## src/rtl/spi_cfg_master.sv

```systemverilog
// spi_cfg_master: 16-bit SPI configuration master ({rw, addr[6:0], data[7:0]}, MSB first).
// sclk idles low; mosi changes on the sclk falling edge; miso is sampled as sclk rises.
// Optional macro SPI_CFG_MASTER_VERIFY_EN: each write is followed by an automatic
// readback frame, and rsp_err flags a readback that differs from the written data.
module spi_cfg_master #(
  parameter int unsigned CLK_DIV = 4,
  parameter int unsigned GAP_CYC = 4
) (
  input  logic       iclk,
  input  logic       rstn,
  input  logic       cmd_valid,
  output logic       cmd_ready,
  input  logic       cmd_rw,
  input  logic [6:0] cmd_addr,
  input  logic [7:0] cmd_wdata,
  output logic       rsp_valid,
  output logic [7:0] rsp_rdata,
  output logic       rsp_err,
  output logic       busy,
  output logic       sclk,
  output logic       mosi,
  input  logic       miso
);

  localparam logic [7:0] HC_LAST  = 8'(CLK_DIV - 1);
  localparam logic [7:0] GAP_LAST = 8'(GAP_CYC - 1);

  typedef enum logic [2:0] {
    IDLE,
    SHIFT,
    GAP,
`ifdef SPI_CFG_MASTER_VERIFY_EN
    VERIFY,
`endif
    RESP
  } state_t;

  state_t      state, nstate;
  logic [15:0] frame;
  logic [7:0]  hc;
  logic        phase;
  logic [4:0]  bitcnt;
  logic [7:0]  gc;
  logic [7:0]  rxsh;
  logic [7:0]  rdata_r;
  logic        sclk_r, mosi_r;
  logic        shifting, hc_wrap, frame_end, gap_end;

`ifdef SPI_CFG_MASTER_VERIFY_EN
  logic       rw_l;
  logic       vphase;
  logic       err_r;
  logic [6:0] addr_l;
  logic [7:0] wdata_l;
  assign shifting = (state == SHIFT) || (state == VERIFY);
  assign rsp_err  = err_r;
`else
  assign shifting = (state == SHIFT);
  assign rsp_err  = 1'b0;
`endif

  assign hc_wrap   = (hc == HC_LAST);
  assign frame_end = shifting && phase && hc_wrap && (bitcnt == 5'd15);
  assign gap_end   = (state == GAP) && (gc == GAP_LAST);

  assign sclk      = sclk_r;
  assign mosi      = mosi_r;
  assign rsp_rdata = rdata_r;

  // State register
  always_ff @(posedge iclk) begin
    if (!rstn) state <= IDLE;
    else       state <= nstate;
  end

  // Next-state decode and handshake outputs
  always_comb begin
    nstate    = state;
    cmd_ready = 1'b0;
    rsp_valid = 1'b0;
    busy      = 1'b1;
    case (state)
      IDLE: begin
        cmd_ready = 1'b1;
        busy      = 1'b0;
        if (cmd_valid) nstate = SHIFT;
      end
      SHIFT: if (frame_end) nstate = GAP;
`ifdef SPI_CFG_MASTER_VERIFY_EN
      VERIFY: if (frame_end) nstate = GAP;
      GAP: if (gap_end) nstate = rw_l ? RESP : VERIFY;
`else
      GAP: if (gap_end) nstate = RESP;
`endif
      RESP: begin
        rsp_valid = 1'b1;
        nstate    = IDLE;
      end
      default: nstate = IDLE;
    endcase
  end

  // Serial datapath: frame shifter, sclk/mosi generation, miso capture, response registers
  always_ff @(posedge iclk) begin
    if (!rstn) begin
      frame   <= '0;
      hc      <= '0;
      phase   <= 1'b0;
      bitcnt  <= '0;
      gc      <= '0;
      rxsh    <= '0;
      rdata_r <= '0;
      sclk_r  <= 1'b0;
      mosi_r  <= 1'b0;
`ifdef SPI_CFG_MASTER_VERIFY_EN
      rw_l    <= 1'b0;
      vphase  <= 1'b0;
      err_r   <= 1'b0;
      addr_l  <= '0;
      wdata_l <= '0;
`endif
    end else if (state == IDLE) begin
      if (cmd_valid) begin
        frame  <= {cmd_rw, cmd_addr, cmd_rw ? 8'h00 : cmd_wdata};
        mosi_r <= cmd_rw;
        sclk_r <= 1'b0;
        hc     <= '0;
        phase  <= 1'b0;
        bitcnt <= '0;
        gc     <= '0;
`ifdef SPI_CFG_MASTER_VERIFY_EN
        rw_l    <= cmd_rw;
        vphase  <= 1'b0;
        addr_l  <= cmd_addr;
        wdata_l <= cmd_wdata;
`endif
      end
    end else if (shifting) begin
      if (hc_wrap) begin
        hc <= '0;
        if (!phase) begin
          sclk_r <= 1'b1;
          phase  <= 1'b1;
          if (bitcnt[3]) rxsh <= {rxsh[6:0], miso};
        end else begin
          sclk_r <= 1'b0;
          phase  <= 1'b0;
          bitcnt <= bitcnt + 5'd1;
          if (bitcnt == 5'd15) begin
            mosi_r <= 1'b0;
            gc     <= '0;
          end else begin
            frame  <= {frame[14:0], 1'b0};
            mosi_r <= frame[14];
          end
        end
      end else begin
        hc <= hc + 8'd1;
      end
    end else if (state == GAP) begin
      if (!gap_end) begin
        gc <= gc + 8'd1;
`ifdef SPI_CFG_MASTER_VERIFY_EN
      end else if (!rw_l) begin
        // Readback frame starts straight from the gap so it lines up with a normal frame start.
        frame  <= {1'b1, addr_l, 8'h00};
        mosi_r <= 1'b1;
        hc     <= '0;
        phase  <= 1'b0;
        bitcnt <= '0;
        rw_l   <= 1'b1;
        vphase <= 1'b1;
      end else begin
        rdata_r <= rxsh;
        err_r   <= vphase && (rxsh != wdata_l);
      end
`else
      end else begin
        rdata_r <= rxsh;
      end
`endif
    end
  end

endmodule

```

## config.mk

```make
export PLATFORM = asap7
export DESIGN_NAME = spi_cfg_master
export DESIGN_NICKNAME = d
export VERILOG_FILES = /design/src/rtl/spi_cfg_master.sv
export SDC_FILE = /design/constraint.sdc
export NUM_CORES = 1
export LEC_CHECK = 0
export BUFFER_PORTS_ARGS = -buffer_cell BUFx2_ASAP7_75t_R
export CAP_MARGIN = 20
export CORE_MARGIN = 2.5
export CORE_UTILIZATION = 54
export CORNER = WC
export CTS_BUF_LIST = BUFx4_ASAP7_75t_R BUFx8_ASAP7_75t_R
export CTS_CLUSTER_SIZE = 14
export DETAILED_ROUTE_END_ITERATION = 12
export PLACE_DENSITY = 0.75
export SKIP_LAST_GASP = 1
export SLEW_MARGIN = 5
export SYNTH_ARGS = -nofsm -noshare
export SYNTH_HDL_FRONTEND = slang
export SYNTH_SLANG_ARGS = --single-unit
```

## constraint.sdc

```tcl
# times in ps, capacitances in fF
create_clock -name iclk -period 525 [get_ports iclk]
set_input_delay 105 -clock iclk [delete_from_list [all_inputs] [get_ports iclk]]
set_output_delay 105 -clock iclk [all_outputs]
set_load 1 [all_outputs]
```

==> results of run 1 <==
## stage by stage
stage	total power, mW	hold WS, ps	area, sq um	worst slack [ps]	util [%]
finish	0.178	60.4	47.2	20.0	57.7
global route	0.184	57.1	47.2	4.80	57.7
CTS	0.179	59.9	47.2	8.63	57.7
detailed placement	0.133	108	46.4	57.5	56.7
global placement	0.133	107	46.4	65.2	56.7
floorplan	0.132	110	46.1	90.5	-
## power groups by stage
stage	combinational, mW	sequential (mW)	clock [mW]
finish	0.0242	0.104	0.0499
global route	0.0258	0.105	0.0533
CTS	0.0243	0.104	0.0504
detailed placement	0.0241	0.109	0
global placement	0.0240	0.109	0
floorplan	0.0235	0.108	0
## final cells by class
type	count	area, sq um	share of cell area (%)
tap	66	1.92	4.08
multi-input combinational	222	22.8	48.3
inverter	49	2.16	4.57
sequential	56	16.3	34.6
clock inverter	3	0.277	0.587
timing repair buffer	42	3.15	6.67
tie	1	0.0437	0.0927
clock buffer	5	0.510	1.08
## synth_stat cells, types with 2 or more instances
master	instances
AND2x2	7
INVx1	48
AO221x2	3
AO221x1	3
OR4x1	7
BUFx6f	4
NAND2x1	35
OAI21x1	4
NAND3x1	2
AND5x1	4
AND3x1	24
BUFx3	22
OR3x1	8
OR5x1	2
AOI21x1	5
DFFHQNx1	56
AND4x1	13
OR2x2	3
NOR2x1	18
AND4x2	3
BUFx2	30
XOR2x2	2
AO21x1	20
OA211x2	33
OA21x2	18
## flip-flops by register name (all words and copies together), names as in the netlist
register   flops
bitcnt         5
frame         15
gc             8
hc             8
mosi           1
rsp_rdata      8
rxsh           8
sclk           1
state          2
## cell families after synthesis
family | after synthesis | synth area share [%]
AOI/OAI and AO/OA | 91 | 22.0
xor gates and xnor gates | 2 | 0.695
and+or+nand+nor | 129 | 26.7
other | 1 | 0.0948
DFF | 56 | 35.4
buffers and inverters | 106 | 15.1
## routing by layer
metal	vias to the layer above	global-route usage, %	share of wire [%]	wire length, microns
M7	-	0	0	0
M6	0	0	0	0
M5	0	1.39	3.8	30
M4	25	1.33	6.5	51
M3	135	8.66	46	362
M2	1642	11.5	44	342
M1	1274	-	-	-
## how the worst min path moves through the flow
stage                     startpoint        end  slack [ps]  cells past startpoint
after CTS                       miso    rxsh[0]          60                      2
final                           miso    rxsh[0]          60                      2
after global routing            miso    rxsh[0]          57                      2
after floorplan                hc[7]      hc[7]         110                      2
after global placement     bitcnt[4]  bitcnt[4]         107                      2
after detailed placement   bitcnt[4]  bitcnt[4]         108                      2
==> results.tsv, run 1 <==
stage	metric	value	unit
layout	count_of_non_filler_cells_in_the_finished_layout	444	
critical_path	ff2ff_setup_slack	49	ps
drt	finalWirelength	786	microns
drt	wl_per_cell	1.77	microns
critical_path	crit_path_start_kind	flip-flop	
floorplanning	die_area	203	sq um
floorplanning	die_w	14.2	microns
power	power.leakage	586	nW
sta	rsz0062_at_grt	false	
sta	totalNegativeSetupSlack	0	ps
clock_tree	post_cts.resized_instances	2	
yosys	warnings_synthesis	1	
yosys	synth_area_leaders	DFFHQNx1 35%, OA211x2 8.3%, NAND2x1 6.6%	
critical_path	path_buf_inv	3	
power	power.share.clock	28.0	%
clock_tree	num_clock_sinks	56	
yosys	yosys_register_bits	56	
global_route	grt_pass1_wl	1290	microns
yosys	ys_async_sr_fraction	0	%
critical_path	timing.critical_path.depth	4	
sta	drv_slew	0	
layout	diodes	0	
drt	antenna_violating_nets_post_route	0	
place	hpwl	552	microns
critical_path	critical_path.slowest_cell	DFFHQNx1	
global_route	grt_pass1_vias	2757	
yosys	synthFlopType	DFFHQNx1	
clock_tree	cts.reportedPaths.clkPinSlew	49	ps
critical_path	cp-startpoint	state[1]	
power	max-vdd-ir-drop	1290	uV
global_route	grt.overflow.total	0	
clock_tree	clock_tree.root_cell	BUFx4	
sta	fin_worst_skew	7.31	ps
sta	min_period_over_period	96.2	%
clock_tree	tritoncts	done	
critical_path	critical-path-max-stage-delay	129	ps
yosys	synthesis.instances	385	
drt	drtIter0Drc	151	
critical_path	worstSetupEndpoint	cmd_ready	
yosys	proportion_of_synthesized_chip_area_in_sequential_cells	35.4	%
sta	hold_viol_final	0	
run_status	outcome	completed	
critical_path	regToRegStartpoint	bitcnt[0]	
layout	fill_cells	451	
floorplanning	floorplan.initialDensity	56.4	%
layout	final_common_cell	DFFHQNx1	
power	p_seq_share	58.5	%
power	netSwitchingPower	0.0483	mW
yosys	syn_nets	405	
critical_path	required	420	ps
sta	achievable-frequency	1980	MHz
drt	avgViaCountPerCell	6.93	
clock_tree	postCtsSetupRepairBufs	0	
place	placed_cells	436	
yosys	yosys.area.top_type_share	35.4	%
floorplanning	placement_rows	33	
floorplanning	io_pins	34	
place	placement.io_buffers	32	
place	gpl.final_weighted_congestion	0.548	
worst_hold_path	hp-class	input port to flip-flop	
critical_path	arrival	400	ps
yosys	yosys.cell_types.count	36	
floorplanning	dieHeight	14.2	microns
run	drv.max_cap_violation_count	0	
sta	finalSetupViolCount	0	
drt	drc	0	
layout	num-nets-final	397	
layout	syn_to_final_growth	2.27	%
critical_path	cell_family_with_the_largest_share_of_critical_path_delay	buffers and inverters	
global_route	grt_usage	4.71	%
power	internal_power_component	0.130	mW
clock_tree	hold_buffers	0	
critical_path	critical_path_class	flip-flop to primary output	
global_route	grt_start_max_net_pins	30	
yosys	netlist_area	46.1	sq um
critical_path	cell_by_cell_trace_of_the_critical_path	NAND2x1, INVx1, BUFx5, BUFx2	
critical_path	worst_reg2reg_path_length_in_cells	5	
clock_tree	insertion_delay	88	ps
clock_tree	clock_tree.htree_level_count	2	
sta	transition_time_of_the_tightest_slew_check_pin	219	ps
yosys	synth_largest_area_cell	DFFHQNx1	
sta	maxSlewHeadroom	31.5	%
critical_path	rr_endpoint	gc[6]	
layout	final_cell_mix	56 x DFFHQNx1, 48 x INVx1, 38 x BUFx2	
power	cellPowerDensity	3780	nW/um^2
drt	detail_route.first_pass.iterations	4	
power	power_frac_comb	13.6	%
drt	detailroute.via_count	3076	
power	p_sw_share	27.1	%
yosys	synth_area_per_cell	0.120	sq um
sta	final_period_minus_worst_setup_slack	505	ps
clock_tree	cts-root-to-sink-buffers	2	
critical_path	critical_path.endpoint_type	primary output	
floorplanning	core_area	81.8	sq um
clock_tree	cts-buffers-inserted	5	
critical_path	cp_max_fo	28	
layout	drive_gt1_share	32.5	%
No activity file was read; power rests on OpenSTA's default activity.
==> run 2, diff against run 1 <==
--- a/config.mk
+++ b/config.mk
@@ -13,6 +13,7 @@
 export CTS_BUF_LIST = BUFx4_ASAP7_75t_R BUFx8_ASAP7_75t_R
 export CTS_CLUSTER_SIZE = 14
 export DETAILED_ROUTE_END_ITERATION = 12
+export MAX_ROUTING_LAYER = M5
 export PLACE_DENSITY = 0.75
 export SKIP_LAST_GASP = 1
 export SLEW_MARGIN = 5
==> run 2 against run 1 <==
Effect of this change:
- hold slack worse by 0.095 ps
- global-route usage up 1.3 points
- worst setup slack better by 2.0 ps
- non-clock buffer count unchanged
- combinational power about the same
- critical endpoint unchanged
==> results.tsv, run 2 (same netlist as run 1, synthesis figures left out) <==
stage	metric	value	unit
run_status	outcome	completed	
sta	min_period_over_period	95.8	%
critical_path	critical_path.endpoint_type	primary output	
worst_hold_path	hp-class	input port to flip-flop	
run	drv.max_cap_violation_count	0	
drt	drtIter0Drc	72	
clock_tree	cts-root-to-sink-buffers	2	
place	gpl.final_weighted_congestion	0.602	
global_route	grt.overflow.total	0	
floorplanning	core_area	81.8	sq um
floorplanning	die_area	203	sq um
sta	drv_slew	0	
drt	detailroute.via_count	3055	
power	power.leakage	591	nW
clock_tree	cts-buffers-inserted	5	
critical_path	arrival	398	ps
critical_path	worst_reg2reg_path_length_in_cells	5	
critical_path	ff2ff_setup_slack	49	ps
critical_path	crit_path_start_kind	flip-flop	
layout	num-nets-final	397	
drt	avgViaCountPerCell	6.88	
critical_path	regToRegStartpoint	bitcnt[0]	
layout	final_common_cell	DFFHQNx1	
clock_tree	tritoncts	done	
floorplanning	die_w	14.2	microns
sta	achievable-frequency	1990	MHz
layout	largest_register_ffs	15	
floorplanning	floorplan.initialDensity	56.4	%
layout	fill_cells	452	
drt	drc	0	
drt	wl_per_cell	1.75	microns
layout	drive_gt1_share	32.8	%
critical_path	cell_by_cell_trace_of_the_critical_path	NAND2x1, INVx1, BUFx3, BUFx2	
layout	register_area	16.3	sq um
power	power.total	0.178	mW
critical_path	path_buf_inv	3	
drt	detail_route.first_pass.iterations	4	
global_route	grt_start_max_net_pins	51	
sta	hold_viol_final	0	
critical_path	critical_path_class	flip-flop to primary output	
place	placement.io_buffers	32	
floorplanning	io_pins	34	
sta	finalSetupViolCount	0	
drt	antenna_violating_nets_post_route	0	
critical_path	required	420	ps
sta	fin_worst_skew	7.80	ps
place	hpwl	550	microns
critical_path	rr_endpoint	gc[3]	
sta	maxSlewHeadroom	31.6	%
critical_path	critical_path.slowest_cell	DFFHQNx1	
clock_tree	clock_tree.root_cell	BUFx4	
global_route	grt_pass1_wl	1280	microns
sta	totalNegativeSetupSlack	0	ps
layout	diodes	0	
sta	transition_time_of_the_tightest_slew_check_pin	219	ps
global_route	grt_usage	6.02	%
global_route	grt_pass1_vias	2815	
sta	rsz0062_at_grt	false	
power	max-vdd-ir-drop	1500	uV
worst_hold_path	hold_path_start	miso	
power	cellPowerDensity	3760	nW/um^2
clock_tree	insertion_delay	87	ps
worst_hold_path	min_path_cells	2	
layout	final_cell_mix	55 x DFFHQNx1, 48 x INVx1, 38 x BUFx2	
layout	regMostFlops	frame	
floorplanning	dieHeight	14.2	microns
drt	finalWirelength	776	microns
clock_tree	clock_tree.htree_level_count	2	
clock_tree	cts.reportedPaths.clkPinSlew	50	ps
floorplanning	placement_rows	33	
clock_tree	num_clock_sinks	56	
sta	final_period_minus_worst_setup_slack	503	ps
layout	multi_input_area	22.8	sq um
critical_path	critical-path-max-stage-delay	121	ps
critical_path	cell_family_with_the_largest_share_of_critical_path_delay	buffers and inverters	
critical_path	cp_max_fo	28	
layout	syn_to_final_growth	2.50	%
worst_hold_path	hold-path-endpoint	rxsh[0]	
-- run 2: cell types whose count changed in the layout (fill, tap and decap cells not counted) --
cell      before  now
BUFx3          3    2
DFFHQNx2       0    1
BUFx6f         0    2
DFFHQNx1      56   55
BUFx5          1    0
-- run 2: layout make-up --
cell class              count  area share (%)
clock buffers               5            1.08
clock inverters             3           0.586
inverters                  49            4.56
multi-input cells         222            48.2
flip-flops and latches     56            34.6
well taps                  66            4.07
tie cells                   1          0.0925
repair buffers             42            6.84
-- run 2: how the worst max path moves through the flow --
stage / from / to / slack [ps] / depth (start not counted)
6_report: state[0] / cmd_ready / 22 / 4
5_1_grt: state[0] / cmd_ready / 5 / 4
4_1_cts: state[1] / cmd_ready / 8 / 4
3_5_place_dp: bitcnt[0] / gc[3] / 54 / 5
3_3_place_gp: bitcnt[0] / gc[6] / 65 / 5
2_1_floorplan: hc[5] / rxsh[5] / 91 / 8
-- run 2: timing repair --
action                                  CTS  global route
endpoints found under the setup margin    0             1
hold buffers                              0             0
setup buffers                             0             2
resized for setup                         0             1
-- run 2: layer usage --
layer / share of wire [%] / track usage, % / wire [microns] / up-vias
M7: 0 / - / 0 / -
M3: 44 / 8.44 / 345 / 130
M2: 45 / 11.4 / 346 / 1621
M5: 4.4 / 1.31 / 34 / 0
M1: - / - / - / 1274
M4: 6.4 / 1.33 / 50 / 30
M6: 0 / - / 0 / 0
-- run 2: per-stage QoR --
stage / area (sq um) / hold slack (ps) / worst slack (ps) / util, % / instances
after floorplan: 46.1 / 110 / 90.5 / - / 385
after global placement: 46.3 / 108 / 65.0 / 56.7 / 434
after detailed placement: 46.3 / 109 / 54.2 / 56.7 / 434
after CTS: 47.1 / 59.1 / 8.33 / 57.6 / 442
after global routing: 47.3 / 56.8 / 4.71 / 57.8 / 444
final: 47.3 / 60.3 / 22.0 / 57.8 / 444
-- run 2: worst register-to-register path: cells and delay by family, from the launching register on --
family / cells / stage delay [ps]
and+or+nand+nor: 4 / 289
DFF: 1 / 111
AOI/OAI and AO/OA: 1 / 56
-- run 2: power by group --
| part | internal [mW] | switching (mW) |
|---|---|---|
| Sequential | 0.102 | 0.00226 |
| Clock | 0.0163 | 0.0329 |
| Combinational | 0.0111 | 0.0125 |
| Total | 0.129 | 0.0476 |
==> run 3, diff against run 2 <==
--- a/config.mk
+++ b/config.mk
@@ -15,6 +15,7 @@
 export DETAILED_ROUTE_END_ITERATION = 12
 export MAX_ROUTING_LAYER = M5
 export PLACE_DENSITY = 0.75
+export REMOVE_ABC_BUFFERS = 1
 export SKIP_LAST_GASP = 1
 export SLEW_MARGIN = 5
 export SYNTH_ARGS = -nofsm -noshare
==> run 3 against run 2 <==
Effect of this change:
- critical path depth unchanged
- clock-buffer cell count is the same
- wire length rose by 0.64%
- sequential power is essentially flat
- critical path type unchanged
- fmax shrank 0.12%
- largest power group unchanged
- register-to-register slack got worse by 3 ps
- cell count rose by 0.23%
==> results.tsv, run 3 (same netlist as run 1, synthesis figures left out) <==
stage	metric	value	unit
power	cellPowerDensity	3800	nW/um^2
floorplanning	io_pins	34	
clock_tree	num_clock_sinks	56	
power	max-vdd-ir-drop	1490	uV
critical_path	worst_reg2reg_path_length_in_cells	5	
layout	largest_register_ffs	15	
place	hpwl	567	microns
critical_path	rr_endpoint	gc[3]	
global_route	grt_pass1_wl	1310	microns
layout	final_cell_mix	55 x DFFHQNx1, 48 x INVx1, 40 x BUFx2	
clock_tree	insertion_delay	88	ps
drt	detailroute.via_count	2992	
run_status	outcome	completed	
critical_path	cp_max_fo	27	
clock_tree	clock_tree.root_cell	BUFx4	
place	gpl.final_weighted_congestion	0.590	
drt	wl_per_cell	1.76	microns
critical_path	regToRegStartpoint	bitcnt[0]	
place	placement.io_buffers	32	
global_route	grt.overflow.total	0	
place	placed_cells	436	
critical_path	cp-startpoint	state[0]	
drt	avgViaCountPerCell	6.72	
sta	min_period_over_period	95.9	%
floorplanning	floorplan.initialDensity	56.4	%
run	drv.max_cap_violation_count	0	
worst_hold_path	hold-path-endpoint	rxsh[0]	
sta	maxSlewHeadroom	32.4	%
layout	syn_to_final_growth	3.57	%
sta	fin_worst_skew	7.05	ps
sta	finalSetupViolCount	0	
worst_hold_path	hp-class	input port to flip-flop	
drt	detail_route.first_pass.iterations	3	
sta	hold_viol_final	0	
clock_tree	clock_tree.htree_level_count	2	
critical_path	critical_path.endpoint_type	primary output	
power	power.leakage	590	nW
drt	drtIter0Drc	104	
critical_path	arrival	399	ps
layout	diodes	0	
sta	final_period_minus_worst_setup_slack	504	ps
layout	final_common_cell	DFFHQNx1	
layout	regMostFlops	frame	
global_route	grt_start_max_net_pins	44	
critical_path	ff2ff_setup_slack	46	ps
drt	finalWirelength	781	microns
critical_path	required	420	ps
layout	drive_gt1_share	33.0	%
floorplanning	core_area	81.8	sq um
global_route	grt_pass1_vias	2821	
layout	count_of_non_filler_cells_in_the_finished_layout	445	
floorplanning	die_area	203	sq um
sta	transition_time_of_the_tightest_slew_check_pin	216	ps
clock_tree	cts.reportedPaths.clkPinSlew	51	ps
floorplanning	placement_rows	33	
sta	post-route-worst-setup-slack	21.4	ps
sta	rsz0062_at_grt	false	
place	preCtsSetupSlack	58.3	ps
floorplanning	dieHeight	14.2	microns
worst_hold_path	hold_path_start	miso	
global_route	grt_usage	6.26	%
worst_hold_path	min_path_cells	2	
clock_tree	cts-buffers-inserted	5	
sta	achievable-frequency	1990	MHz
clock_tree	cts-root-to-sink-buffers	2	
layout	num-nets-final	398	
critical_path	critical_path_class	flip-flop to primary output	
critical_path	crit_path_start_kind	flip-flop	
clock_tree	tritoncts	done	
drt	drc	0	
sta	drv_slew	0	
floorplanning	die_w	14.2	microns
drt	antenna_violating_nets_post_route	0	
==> run 3: worst max path at each step <==
stage | endpoint | cells past startpoint
finish | cmd_ready | 4
global route | cmd_ready | 4
CTS | cmd_ready | 4
detailed placement | gc[6] | 5
global placement | gc[6] | 5
floorplan | gc[2] | 5
==> run 3: power by group <==
group	switching, mW	internal (mW)
sequential	0.00223	0.102
combinational	0.0124	0.0111
clock	0.0356	0.0176
==> run 3: metrics by stage <==
step           hold WS (ps)  TNS [ps]  cell area, sq um  utilization (%)  power, mW
2_1_floorplan           104     -1434              41.3                -      0.126
3_3_place_gp            106         0              46.4             56.7      0.132
3_5_place_dp            109         0              46.4             56.7      0.133
4_1_cts                55.1         0              47.8             58.4      0.183
5_1_grt                50.8         0              47.8             58.4      0.187
6_report               57.6         0              47.8             58.4      0.182
==> run 3: worst max-delay path: stages (launching register included) <==
cell	delay (ps)
DFFHQNx1	118
NAND2x1	36
INVx1	29
BUFx4	75
BUFx2	48
==> run 3: layer usage <==
metal	share of wire, %	global-route usage, %	vias up	wire length, microns
M7	0	-	-	0
M6	0	-	0	0
M5	3.2	1.23	0	25
M4	7.2	1.70	25	56
M3	45	8.87	123	353
M2	44	11.6	1568	345
M1	-	-	1276	-
==> run 3: cell type report <==
type / instances / area (sq um)
Clock buffer: 5 / 0.510
Clock inverter: 3 / 0.787
Fill cell: 441 / 34.0
Inverter: 49 / 2.16
Multi-Input combinational cell: 222 / 22.8
Sequential cell: 56 / 16.3
Tap cell: 66 / 1.92
Tie cell: 1 / 0.0437
Timing Repair Buffer: 43 / 3.22
==> run 3: repair_timing <==
item	4_1_cts	5_1_grt
hold buffers	0	0
resized for setup	1	1
hold endpoints to repair	0	0
setup buffers	1	0
setup endpoints to repair	1	1
